## src/rtl/bridge_arbiter.sv

```systemverilog
// Round-robin arbiter that lets NUM_MASTERS requesters share one target port,
// keeping at most one transaction outstanding; every output is registered.
//
//   state | meaning
//   ------+-----------------------------------------------------------
//   IDLE  | sample m_req, pick winner from priority pointer, load target
//   ISSUE | t_wr or t_rd strobe high for exactly one cycle
//   WAIT  | count down read latency, capture t_rd_data at terminal count
//   DONE  | m_ack pulse to winner, advance priority pointer
module bridge_arbiter #(
    parameter int NUM_MASTERS = 2,
    parameter int RD_LATENCY  = 2
) (
    input  logic                      clk,
    input  logic                      reset,
    input  logic [NUM_MASTERS-1:0]    m_req,
    input  logic [NUM_MASTERS-1:0]    m_wr,
    input  logic [NUM_MASTERS*32-1:0] m_addr,
    input  logic [NUM_MASTERS*32-1:0] m_wr_data,
    output logic [NUM_MASTERS-1:0]    m_ack,
    output logic [31:0]               m_rd_data,
    output logic [31:0]               t_addr,
    output logic [31:0]               t_wr_data,
    output logic                      t_wr,
    output logic                      t_rd,
    input  logic [31:0]               t_rd_data
);

    localparam int               IDX_W    = (NUM_MASTERS > 1) ? $clog2(NUM_MASTERS) : 1;
    localparam logic [3:0]       CNT_LOAD = 4'(RD_LATENCY - 1);
    localparam logic [IDX_W-1:0] LAST_IDX = IDX_W'(NUM_MASTERS - 1);

    typedef enum logic [1:0] {
        IDLE  = 2'd0,
        ISSUE = 2'd1,
        WAIT  = 2'd2,
        DONE  = 2'd3
    } state_t;

    state_t                 r_state;
    state_t                 w_state_nxt;
    logic [IDX_W-1:0]       r_ptr;
    logic [IDX_W-1:0]       w_ptr_nxt;
    logic [IDX_W-1:0]       r_win;
    logic [IDX_W-1:0]       w_win_nxt;
    logic                   r_is_wr;
    logic                   w_is_wr_nxt;
    logic [3:0]             r_cnt;
    logic [3:0]             w_cnt_nxt;
    logic [NUM_MASTERS-1:0] r_ack;
    logic [NUM_MASTERS-1:0] w_ack_nxt;
    logic [31:0]            r_rd_data;
    logic [31:0]            w_rd_data_nxt;
    logic [31:0]            r_t_addr;
    logic [31:0]            w_t_addr_nxt;
    logic [31:0]            r_t_wr_data;
    logic [31:0]            w_t_wr_data_nxt;
    logic                   r_t_wr;
    logic                   w_t_wr_nxt;
    logic                   r_t_rd;
    logic                   w_t_rd_nxt;

    logic                   w_found;
    logic [IDX_W-1:0]       w_pick;
    logic [NUM_MASTERS-1:0] w_win_onehot;

    // First requester at or above the pointer, wrapping past the last master.
    always_comb begin
        w_found = 1'b0;
        w_pick  = r_ptr;
        for (int k = 0; k < NUM_MASTERS; k++) begin
            if (!w_found && m_req[(int'(r_ptr) + k) % NUM_MASTERS]) begin
                w_found = 1'b1;
                w_pick  = IDX_W'((int'(r_ptr) + k) % NUM_MASTERS);
            end
        end
    end

    assign w_win_onehot = {{(NUM_MASTERS-1){1'b0}}, 1'b1} << r_win;

    always_comb begin
        w_state_nxt     = r_state;
        w_ptr_nxt       = r_ptr;
        w_win_nxt       = r_win;
        w_is_wr_nxt     = r_is_wr;
        w_cnt_nxt       = r_cnt;
        w_ack_nxt       = '0;
        w_rd_data_nxt   = r_rd_data;
        w_t_addr_nxt    = r_t_addr;
        w_t_wr_data_nxt = r_t_wr_data;
        w_t_wr_nxt      = 1'b0;
        w_t_rd_nxt      = 1'b0;

        case (r_state)
            IDLE: begin
                if (w_found) begin
                    w_state_nxt     = ISSUE;
                    w_win_nxt       = w_pick;
                    w_is_wr_nxt     = m_wr[w_pick];
                    w_t_addr_nxt    = m_addr[int'(w_pick)*32 +: 32];
                    w_t_wr_data_nxt = m_wr_data[int'(w_pick)*32 +: 32];
                    w_t_wr_nxt      = m_wr[w_pick];
                    w_t_rd_nxt      = !m_wr[w_pick];
                end
            end
            ISSUE: begin
                if (r_is_wr) begin
                    w_state_nxt = DONE;
                    w_ack_nxt   = w_win_onehot;
                end else begin
                    w_state_nxt = WAIT;
                    w_cnt_nxt   = CNT_LOAD;
                end
            end
            WAIT: begin
                // Terminal count lands on the edge ending cycle ISSUE+RD_LATENCY.
                if (r_cnt == 4'd0) begin
                    w_state_nxt   = DONE;
                    w_rd_data_nxt = t_rd_data;
                    w_ack_nxt     = w_win_onehot;
                end else begin
                    w_cnt_nxt = r_cnt - 4'd1;
                end
            end
            DONE: begin
                w_state_nxt = IDLE;
                w_ptr_nxt   = (r_win == LAST_IDX) ? '0 : r_win + IDX_W'(1);
            end
            default: begin
                w_state_nxt = IDLE;
            end
        endcase
    end

    always_ff @(posedge clk) begin
        if (reset) begin
            r_state     <= IDLE;
            r_ptr       <= '0;
            r_win       <= '0;
            r_is_wr     <= 1'b0;
            r_cnt       <= 4'd0;
            r_ack       <= '0;
            r_rd_data   <= 32'd0;
            r_t_addr    <= 32'd0;
            r_t_wr_data <= 32'd0;
            r_t_wr      <= 1'b0;
            r_t_rd      <= 1'b0;
        end else begin
            r_state     <= w_state_nxt;
            r_ptr       <= w_ptr_nxt;
            r_win       <= w_win_nxt;
            r_is_wr     <= w_is_wr_nxt;
            r_cnt       <= w_cnt_nxt;
            r_ack       <= w_ack_nxt;
            r_rd_data   <= w_rd_data_nxt;
            r_t_addr    <= w_t_addr_nxt;
            r_t_wr_data <= w_t_wr_data_nxt;
            r_t_wr      <= w_t_wr_nxt;
            r_t_rd      <= w_t_rd_nxt;
        end
    end

    assign m_ack     = r_ack;
    assign m_rd_data = r_rd_data;
    assign t_addr    = r_t_addr;
    assign t_wr_data = r_t_wr_data;
    assign t_wr      = r_t_wr;
    assign t_rd      = r_t_rd;

endmodule

```

## config.mk

```make
export PLATFORM = asap7
export DESIGN_NAME = bridge_arbiter
export DESIGN_NICKNAME = d
export VERILOG_FILES = /design/src/rtl/bridge_arbiter.sv
export SDC_FILE = /design/constraint.sdc
export NUM_CORES = 1
export LEC_CHECK = 0
export ABC_CLOCK_PERIOD_IN_PS = 367
export BUFFER_PORTS_ARGS = -buffer_cell BUFx2_ASAP7_75t_R
export CAP_MARGIN = 25
export CORE_MARGIN = 3
export CORE_UTILIZATION = 40
export CORNER = TC
export CTS_CLUSTER_SIZE = 10
export DETAILED_ROUTE_END_ITERATION = 8
export GPL_TIMING_DRIVEN = 0
export PLACE_DENSITY = 0.81
export SYNTH_ARGS = -nofsm -noshare
export SYNTH_HDL_FRONTEND = slang
export SYNTH_SLANG_ARGS = --single-unit
```

## constraint.sdc

```tcl
# times in ps, capacitances in fF
create_clock -name clk -period 367 [get_ports clk]
set_input_delay 18.35 -clock clk [delete_from_list [all_inputs] [get_ports clk]]
set_output_delay 18.35 -clock clk [all_outputs]
set_load 2 [all_outputs]
```

==> results of run 1 <==
## power by group
group | switching [uW] | leakage [uW] | internal (uW)
Combinational | 295 | 0.0782 | 306
Clock | 116 | 0.00229 | 86.0
Sequential | 37.9 | 0.0244 | 478
Total | 449 | 0.105 | 870
## logic make-up (layout without fill, tap and decap cells)
group	after synthesis	count (layout)	synth area share
xor gates and xnor gates	3	3	0.00637
buffers and inverters	172	680	0.134
AOI/OAI and AO/OA	110	110	0.201
adders and majority gates	2	2	0.00347
DFF	109	109	0.421
and+or+nand+nor	187	187	0.234
## sequential cells by signal, indices dropped and copies added (netlist names)
name       count
m_ack          2
m_rd_data     32
r_cnt          4
r_win          1
r_ptr          1
t_wr_data     32
r_is_wr        1
r_state        2
t_rd           1
t_wr           1
t_addr        32
## per-stage QoR
step	cells	worst slack, ps	hold slack, ps	utilization	area (um^2)
after floorplan	583	115	35.3	-	75.5
after global placement	947	100	41.6	0.528	97.7
after detailed placement	947	99.0	42.7	0.528	97.7
after CTS	1156	83.4	-14.2	0.614	114
after global routing	1191	73.3	0.100	0.627	116
final	1191	79.2	3.40	0.627	116
## critical path, delay by kind of cell, from the launching register on
family                 cells  cell delay, ps
AOI/OAI and AO/OA          2              95
DFF                        1              80
buffers and inverters      4              70
and+or+nand+nor            1              30
## cells in the final DEF, fill, tap and decap left out, drive strengths merged
cell type,count
NOR2,2
NAND2,35
OR3,3
AND2,2
NOR3,1
OR4,1
AO22,1
OR2,5
INV,113
AND5,1
NAND3,1
OA21,1
OR5,2
XOR2,1
AO21,4
AND4,65
BUF,567
AND3,69
OAI21,2
AOI21,1
AO221,64
MAJ,2
AO32,1
XNOR2,2
OA211,36
DFFHQN,109
## what timing repair did
action                    in CTS  in global routing
hold buffers                 194                 35
hold endpoints to repair     104                 29
gates resized for setup        0                  0
## worst max path at each step
stage	startpoint	endpoint	slack [ps]	depth (start not counted)
after global placement	r_state[1]$_SDFFE_PP0P_	t_addr[3]$_SDFFE_PP0P_	100	6
after detailed placement	r_state[1]$_SDFFE_PP0P_	t_addr[1]$_SDFFE_PP0P_	99	6
final	r_state[1]$_SDFFE_PP0P_	t_wr_data[29]$_SDFFE_PP0P_	79	7
after floorplan	r_state[1]$_SDFFE_PP0P_	t_addr[0]$_SDFFE_PP0P_	115	6
after CTS	r_state[1]$_SDFFE_PP0P_	t_wr_data[27]$_SDFFE_PP0P_	83	7
after global routing	r_state[1]$_SDFFE_PP0P_	t_wr_data[28]$_SDFFE_PP0P_	73	7
## final cells by class
| type | count | area [um^2] |
|---|---|---|
| fill | 866 | 69.0 |
| timing repair buffer | 493 | 35.9 |
| inverter | 111 | 4.90 |
| multi-input combinational | 302 | 33.6 |
| buffer | 61 | 5.25 |
| tap | 100 | 2.92 |
| sequential | 109 | 31.8 |
| clock buffer | 13 | 1.65 |
| clock inverter | 2 | 0.146 |
## per-layer routing
metal / part of all wire / wire length (um) / track usage / vias up
M5: 0.085 / 262 / 0.0461 / 0
M7: 0 / 0 / 0 / -
M3: 0.40 / 1230 / 0.151 / 763
M6: 0 / 0 / 0 / 0
M1: - / - / - / 3080
M4: 0.21 / 631 / 0.0731 / 148
M2: 0.31 / 952 / 0.171 / 4008
==> out/qor.csv, run 1 <==
stage,metric,value,unit
run_status,status,completed,
place,GP Congestion,0.557,
power,Leak,0.105,uW
timing,clk_skew,5.15,ps
synth,Post-Syn Area,75.5,um^2
global_route,global route total overflow,0,
drt,"antenna viol nets, final",0,
synth,"top cells by count, synth","DFFHQNx1, INVx1, AND3x1",
drt,Remaining DRCs,0,
run,Max-cap violations,0,
timing,setup TNS,0,ps
min_path,Hold Crit Start,m_wr_data[35],
setup_path,Worst Reg-to-Reg Cells,7,
cts,Bufs on Longest Clock Path,2,
synth,"FFs w/ async S/R, synth",0,
place,dpl hpwl,2210,um
die,Core Area,185,um^2
die,row count,50,
timing,Peak Freq,3470,MHz
die,I/O pins,266,
cells_and_area,share of layout cells above drive strength 1,0.606,
min_path,worst-case hold path end point,t_wr_data[3]$_SDFFE_PP0P_,
global_route,total track usage,0.0887,
timing,post-route clock period utilization,0.784,
cts,clock slew at reported path FFs,30,ps
synth,syn nets,749,
synth,register area share after synthesis,0.421,
die,Die Ht,19.7,um
cts,postcts setup bufs,0,
drt,DR vias,7999,
setup_path,crit path max-delay cell type,DFFHQNx1,
timing,setup violators final,0,
synth,Synth cell types,32,
setup_path,R2R Path Start,r_state[1]$_SDFFE_PP0P_,
drt,DR iter-0 viols,307,
place,IO buf count,264,
synth,synth warn,1,
setup_path,reg-to-reg setup timing slack,79,ps
setup_path,CP Cell Sequence,"OA211x2, OR2x2, INVx3, BUFx12f, BUFx6f, AO221x2, BUFx2",
setup_path,critical path type,reg -> reg,
drt,drt wl/cell,2.58,um
die,Die ar.,390,um^2
cts,H-tree Lvls,3,
cells_and_area,Antenna Cells,0,
power,peak supply drop,3.48,mV
synth,Synth area leader,DFFHQNx1,
cells_and_area,Final #Nets,1253,
setup_path,CP required,423,ps
setup_path,R2R Path End,t_wr_data[29]$_SDFFE_PP0P_,
synth,Seq cells post-synth,109,
cts,clock sink count,109,
cts,Worst-Skew Late Latency,67,ps
min_path,hold depth,4,
global_route,first-pass GRT wire length,4280,um
setup_path,CP Data Arrival Time,344,ps
timing,Tmin final,288,ps
synth,post-synthesis cell count,583,
power,Power Density,11400,nW/um^2
cts,CTS root buffer,BUFx4,
setup_path,"Max FO, Critical Path",10,
setup_path,endpoint class of the critical path,register,
global_route,largest net degree at the start of global routing,17,
synth,ys flop type,DFFHQNx1,
drt,DRT Wirelength,3080,um
timing,Slew HR,0.792,
timing,count of pins over their slew limit,0,
die,chip width,19.7,um
cells_and_area,"Area growth, synth to finish",53.8,%
die,initial core utilization,0.408,
synth,Yosys top cell area share,0.421,
drt,1st-pass router iterations,6,
cts,Num CTS Buffers,9,
synth,Area contributors post-synth,"DFFHQNx1, AND4x1, AO221x2",
setup_path,CP startpoint kind,register,
setup_path,"Largest stage delay, worst path",80,ps
drt,Via density,6.72,
timing,RSZ-0062 raised after global routing,false,
timing,Fin. Hold Viols,0,
cts,CTS tree,built,
power,Design Power,1320,uW
global_route,vias in the first global route,7421,
timing,Worst Max-Slew Pin Slew,66.6,ps
synth,"Avg Cell Area, Syn",0.130,um^2
min_path,type of the most critical hold path,in -> reg,
Power figures use the tool's default switching activity.
==> run 2, diff against run 1 <==
Settings changed: ABC_CLOCK_PERIOD_IN_PS 367 to 300.
Clock period 367 ps to 300 ps, I/O delays scaled along.
==> out/qor.csv, run 2 (synthesis gave the netlist of run 1 again) <==
stage,metric,value,unit
cts,Num CTS Buffers,9,
drt,DR iter-0 viols,350,
cts,CTS tree,built,
die,row count,50,
die,Die ar.,390,um^2
power,Design Power,1640,uW
setup_path,crit path max-delay cell type,DFFHQNx1,
setup_path,Top delay family on crit path,compound AO/OA/AOI/OAI gates,
timing,Peak Freq,3490,MHz
timing,setup violators final,0,
cells_and_area,Final #Nets,1337,
min_path,type of the most critical hold path,in -> reg,
drt,1st-pass router iterations,6,
setup_path,R2R Path Start,r_state[1]$_SDFFE_PP0P_,
drt,Via density,6.69,
setup_path,endpoint class of the critical path,register,
timing,Slew HR,0.791,
setup_path,crit path buf inv count,4,
cts,post_cts resized,0,
setup_path,CP Cell Sequence,"OA211x2, OR2x2, INVx3, BUFx12f, BUFx6f, AO221x2, BUFx2",
die,I/O pins,266,
drt,DR vias,8525,
min_path,worst-case hold path end point,t_wr_data[14]$_SDFFE_PP0P_,
setup_path,CP Data Arrival Time,343,ps
cts,H-tree Lvls,3,
cells_and_area,"commonest cells after routing, fill and taps aside","BUFx2, INVx1, DFFHQNx1, AND3x1, AND4x1",
timing,clk_skew,5.21,ps
cells_and_area,"commonest non-fill, non-tap cell in the layout",BUFx2,
cts,CTS root buffer,BUFx4,
setup_path,Worst Reg-to-Reg Cells,7,
cts,postcts setup bufs,0,
drt,DRT Wirelength,3240,um
global_route,total track usage,0.0887,
cells_and_area,Antenna Cells,0,
setup_path,CP required,356,ps
setup_path,"Largest stage delay, worst path",80,ps
timing,setup TNS,0,ps
setup_path,CP startpoint kind,register,
min_path,Hold Crit Start,m_wr_data[46],
cts,clock sink count,109,
global_route,vias in the first global route,7425,
power,Leak,0.111,uW
cells_and_area,share of layout cells above drive strength 1,0.634,
drt,drt wl/cell,2.54,um
drt,M2 wire length,1020,um
drt,uppermost routed layer,M5,
timing,count of pins over their slew limit,0,
cts,Worst-Skew Late Latency,67,ps
setup_path,"Max FO, Critical Path",10,
global_route,largest net degree at the start of global routing,17,
global_route,first-pass GRT wire length,4270,um
setup_path,R2R Path End,t_wr_data[29]$_SDFFE_PP0P_,
min_path,hold depth,4,
setup_path,reg-to-reg setup timing slack,13,ps
die,Core Area,185,um^2
run_status,status,completed,
timing,Fin. Hold Viols,0,
cts,Bufs on Longest Clock Path,2,
timing,RSZ-0062 raised after global routing,false,
timing,post-route clock period utilization,0.956,
power,Power Density,13400,nW/um^2
global_route,global route total overflow,0,
place,IO buf count,264,
run,Max-cap violations,0,
power,peak supply drop,4.54,mV
timing,Worst Max-Slew Pin Slew,66.8,ps
die,chip width,19.7,um
setup_path,critical path type,reg -> reg,
place,GP Congestion,0.557,
place,dpl hpwl,2210,um
drt,M3 wire length,1350,um
die,initial core utilization,0.408,
cts,clock slew at reported path FFs,33,ps
drt,DR WL M4,626,um
die,Die Ht,19.7,um
cells_and_area,fillcell total,788,
timing,Tmin final,287,ps
drt,"antenna viol nets, final",0,
drt,Remaining DRCs,0,
cells_and_area,"Area growth, synth to finish",61.9,%
==> run 2: cell types whose count changed in the layout (fill, tap and decap cells not counted), sizes merged <==
cell,previous run,this run
BUF,567,651
==> run 2: worst register-to-register path: cells and delay by family (launching register included) <==
family                 cells  stage delay (ps)
AO/OA/AOI/OAI              2               95
flip-flops                 1               80
buffers and inverters      4               72
AND/OR/NAND/NOR            1               30
==> run 2: how the worst max path moves through the flow <==
| stage | endpoint | from | depth (start not counted) | slack [ps] |
|---|---|---|---|---|
| 3_3_place_gp | t_addr[3]$_SDFFE_PP0P_ | r_state[1]$_SDFFE_PP0P_ | 6 | 33 |
| 5_1_grt | t_addr[4]$_SDFFE_PP0P_ | r_state[1]$_SDFFE_PP0P_ | 7 | 5 |
| 4_1_cts | t_wr_data[14]$_SDFFE_PP0P_ | r_state[1]$_SDFFE_PP0P_ | 7 | 18 |
| 6_report | t_wr_data[29]$_SDFFE_PP0P_ | r_state[1]$_SDFFE_PP0P_ | 7 | 13 |
| 2_1_floorplan | t_addr[0]$_SDFFE_PP0P_ | r_state[1]$_SDFFE_PP0P_ | 6 | 48 |
| 3_5_place_dp | t_addr[1]$_SDFFE_PP0P_ | r_state[1]$_SDFFE_PP0P_ | 6 | 32 |
==> run 2: timing repair <==
action                     4_1_cts  5_1_grt
hold buffers                   194      119
setup endpoints to repair        0        0
hold endpoints to repair       104       66
==> run 2: where the power goes <==
| part | total, uW | switching [uW] | internal [uW] | leakage (uW) |
|---|---|---|---|---|
| combinational | 760 | 371 | 389 | 0.0840 |
| sequential | 632 | 46.8 | 585 | 0.0244 |
| clock | 249 | 144 | 105 | 0.00229 |
==> run 2: routing by layer <==
layer / vias up / track usage
M3: 802 / 0.151
M7: - / 0
M4: 145 / 0.0711
M2: 4330 / 0.172
M5: 0 / 0.0474
M6: 0 / 0
M1: 3248 / -
==> run 2: area by class of cell <==
type | instances | area (um^2) | area share
timing repair buffer | 577 | 42.1 | 0.344
multi-input combinational | 302 | 33.6 | 0.275
sequential | 109 | 31.8 | 0.260
buffer | 61 | 5.25 | 0.0429
inverter | 111 | 4.90 | 0.0401
tap | 100 | 2.92 | 0.0238
clock buffer | 13 | 1.65 | 0.0135
clock inverter | 2 | 0.146 | 0.00119
==> run 2: metrics by stage <==
| stage | hold slack (ps) | setup slack, ps | utilization | instances | area (um^2) |
|---|---|---|---|---|---|
| finish | 3.76 | 13.2 | 0.660 | 1275 | 122 |
| global route | 0.223 | 4.94 | 0.660 | 1275 | 122 |
| CTS | -18.6 | 17.7 | 0.614 | 1156 | 114 |
| detailed placement | 39.4 | 32.0 | 0.528 | 947 | 97.7 |
| global placement | 38.2 | 33.0 | 0.528 | 947 | 97.7 |
| floorplan | 32.0 | 48.0 | - | 583 | 75.5 |
==> run 3, diff against run 2 <==
Settings changed: ABC_AREA from default to 1, CORE_ASPECT_RATIO from default to 1.25, PLACE_DENSITY 0.81 to 0.8.
==> out/qor.csv, run 3 <==
stage,metric,value,unit
run,Max-cap violations,0,
min_path,type of the most critical hold path,in -> reg,
global_route,first-pass GRT wire length,4080,um
synth,Post-Syn Area,82.4,um^2
synth,Synth area leader,DFFHQNx1,
setup_path,R2R Path Start,r_ptr$_SDFFE_PP0P_,
cells_and_area,"commonest non-fill, non-tap cell in the layout",BUFx2,
synth,post-synthesis cell count,677,
global_route,global route total overflow,0,
synth,ys flop type,DFFHQNx1,
drt,Via density,6.01,
run_status,status,completed,
cells_and_area,Finished Core Util,0.706,
setup_path,endpoint class of the critical path,register,
cts,Worst-Skew Late Latency,68,ps
setup_path,CP required,357,ps
setup_path,CP Data Arrival Time,352,ps
place,GP Congestion,0.560,
setup_path,CP startpoint kind,register,
die,Core Area,200,um^2
timing,Slew HR,0.766,
timing,Worst Max-Slew Pin Slew,74.9,ps
setup_path,"Max FO, Critical Path",10,
synth,most common cell in the netlist,INVx1,
synth,"FFs w/ async S/R, synth",0,
timing,Peak Freq,3400,MHz
die,Die Ht,22.0,um
timing,post-route clock period utilization,0.981,
setup_path,worst setup path startpoint,r_ptr$_SDFFE_PP0P_,
power,Design Power,1360,uW
timing,Tmin final,294,ps
global_route,total track usage,0.0794,
synth,register area share after synthesis,0.386,
synth,"Avg Cell Area, Syn",0.122,um^2
cts,H-tree Lvls,3,
die,I/O pins,266,
power,Leak,0.131,uW
synth,Yosys top cell area share,0.386,
cells_and_area,Final #Nets,1581,
cells_and_area,fillcell total,815,
place,placed cell area,105,um^2
cells_and_area,"commonest cells after routing, fill and taps aside","BUFx2, INVx1, OAI21x1, DFFHQNx1, NAND2x1",
die,Die ar.,415,um^2
timing,Fin. Hold Viols,0,
die,chip width,18.8,um
drt,"antenna viol nets, final",0,
die,row count,58,
cells_and_area,share of layout cells above drive strength 1,0.587,
drt,DRT Wirelength,3600,um
timing,setup violators final,0,
cts,clock sink count,109,
drt,1st-pass router iterations,4,
setup_path,CP Cell Sequence,"INVx1, AO21x1, NAND2x1, INVx1, BUFx3, BUFx4f, OAI21x1, BUFx2, OAI21x1, BUFx2",
drt,DR iter-0 viols,172,
setup_path,CP Capture Point,t_addr[15]$_SDFFE_PP0P_,
synth,Synth cell types,27,
cells_and_area,post-route cell area,141,um^2
synth,"top cells by count, synth","INVx1, OAI21x1, DFFHQNx1",
setup_path,"Largest stage delay, worst path",64,ps
synth,Area contributors post-synth,"DFFHQNx1, OAI21x1, INVx1",
timing,setup TNS,0,ps
cells_and_area,Antenna Cells,0,
cts,CTS root buffer,BUFx4,
setup_path,Worst Reg-to-Reg Cells,10,
cts,Num CTS Buffers,9,
synth,synth warn,1,
cells_and_area,Post-Layout Cell Count,1536,
place,IO buf count,265,
cts,clock slew at reported path FFs,32,ps
global_route,vias in the first global route,7296,
cells_and_area,"Area growth, synth to finish",71.6,%
synth,Seq cells post-synth,109,
cts,Bufs on Longest Clock Path,2,
setup_path,critical path type,reg -> reg,
timing,clk_skew,4.62,ps
global_route,largest net degree at the start of global routing,19,
die,initial core utilization,0.411,
place,Placed Cells incl. Taps,1058,
power,peak supply drop,3.93,mV
setup_path,R2R Path End,t_addr[15]$_SDFFE_PP0P_,
drt,DR vias,9237,
synth,syn nets,843,
timing,count of pins over their slew limit,0,
drt,drt wl/cell,2.34,um
place,dpl hpwl,2140,um
drt,Remaining DRCs,0,
cts,CTS tree,built,
setup_path,crit path max-delay cell type,DFFHQNx1,
power,Power Density,9650,nW/um^2
setup_path,reg-to-reg setup timing slack,6,ps
## run 3: per-layer routing
metal  part of all wire  track usage  vias to the layer above  wire length [um]
M5                0.098       0.0589                        0               354
M1                    -            -                     3546                 -
M6                    0            0                        0                 0
M7                    0            0                        -                 0
M3                 0.51        0.155                      754              1840
M2                 0.28        0.133                     4702              1000
M4                 0.11       0.0450                      235               410
## run 3: power breakdown
group	internal, uW	switching, uW
sequential	514	19.1
clock	127	158
combinational	258	288
## run 3: cells by family (layout without fill, tap and decap cells)
family / Yosys count / after routing / synth area share
compound gates: 215 / 215 / 0.297
buf+inv: 192 / 935 / 0.139
simple gates: 161 / 161 / 0.178
flops: 109 / 109 / 0.386
## run 3: through the flow
stage | worst slack (ps) | hold slack, ps
finish | 5.56 | 4.54
global route | -2.96 | 2.02
CTS | 11.6 | -37.1
detailed placement | 38.2 | 41.4
global placement | 38.4 | 41.0
floorplan | 56.8 | 22.9
## run 3: repair_timing
action / 4_1_cts / 5_1_grt
setup buffers: 0 / 0
hold endpoints to repair: 104 / 103
setup endpoints to repair: 0 / 4
hold buffers: 216 / 246
resized for setup: 0 / 1
## run 3: how the worst min path moves through the flow
stage,from,end,slack [ps],depth (start not counted)
after floorplan,m_wr_data[32],t_wr_data[0]$_SDFFE_PP0P_,23,2
after global placement,m_wr_data[43],t_wr_data[11]$_SDFFE_PP0P_,41,3
after detailed placement,m_wr_data[38],t_wr_data[6]$_SDFFE_PP0P_,41,3
after CTS,m_addr[46],t_addr[14]$_SDFFE_PP0P_,-37,3
after global routing,m_wr[1],t_wr$_SDFF_PP0_,2,6
final,m_wr[1],t_wr$_SDFF_PP0_,5,6
## run 3: area by class of cell
type | count | area [um^2] | area share
clock buffer | 13 | 1.84 | 0.0130
sequential | 109 | 31.8 | 0.225
inverter | 151 | 6.68 | 0.0472
clock inverter | 3 | 0.773 | 0.00546
buffer | 41 | 4.77 | 0.0337
multi-input combinational | 376 | 39.2 | 0.277
timing repair buffer | 727 | 53.0 | 0.375
tap | 116 | 3.38 | 0.0239
## run 3: worst max-delay path: cells and delay by family (launching register included)
family	cells	cell delay, ps
flip-flops	1	64
AND/OR/NAND/NOR	1	14
buffers and inverters	6	148
AO/OA/AOI/OAI	3	54
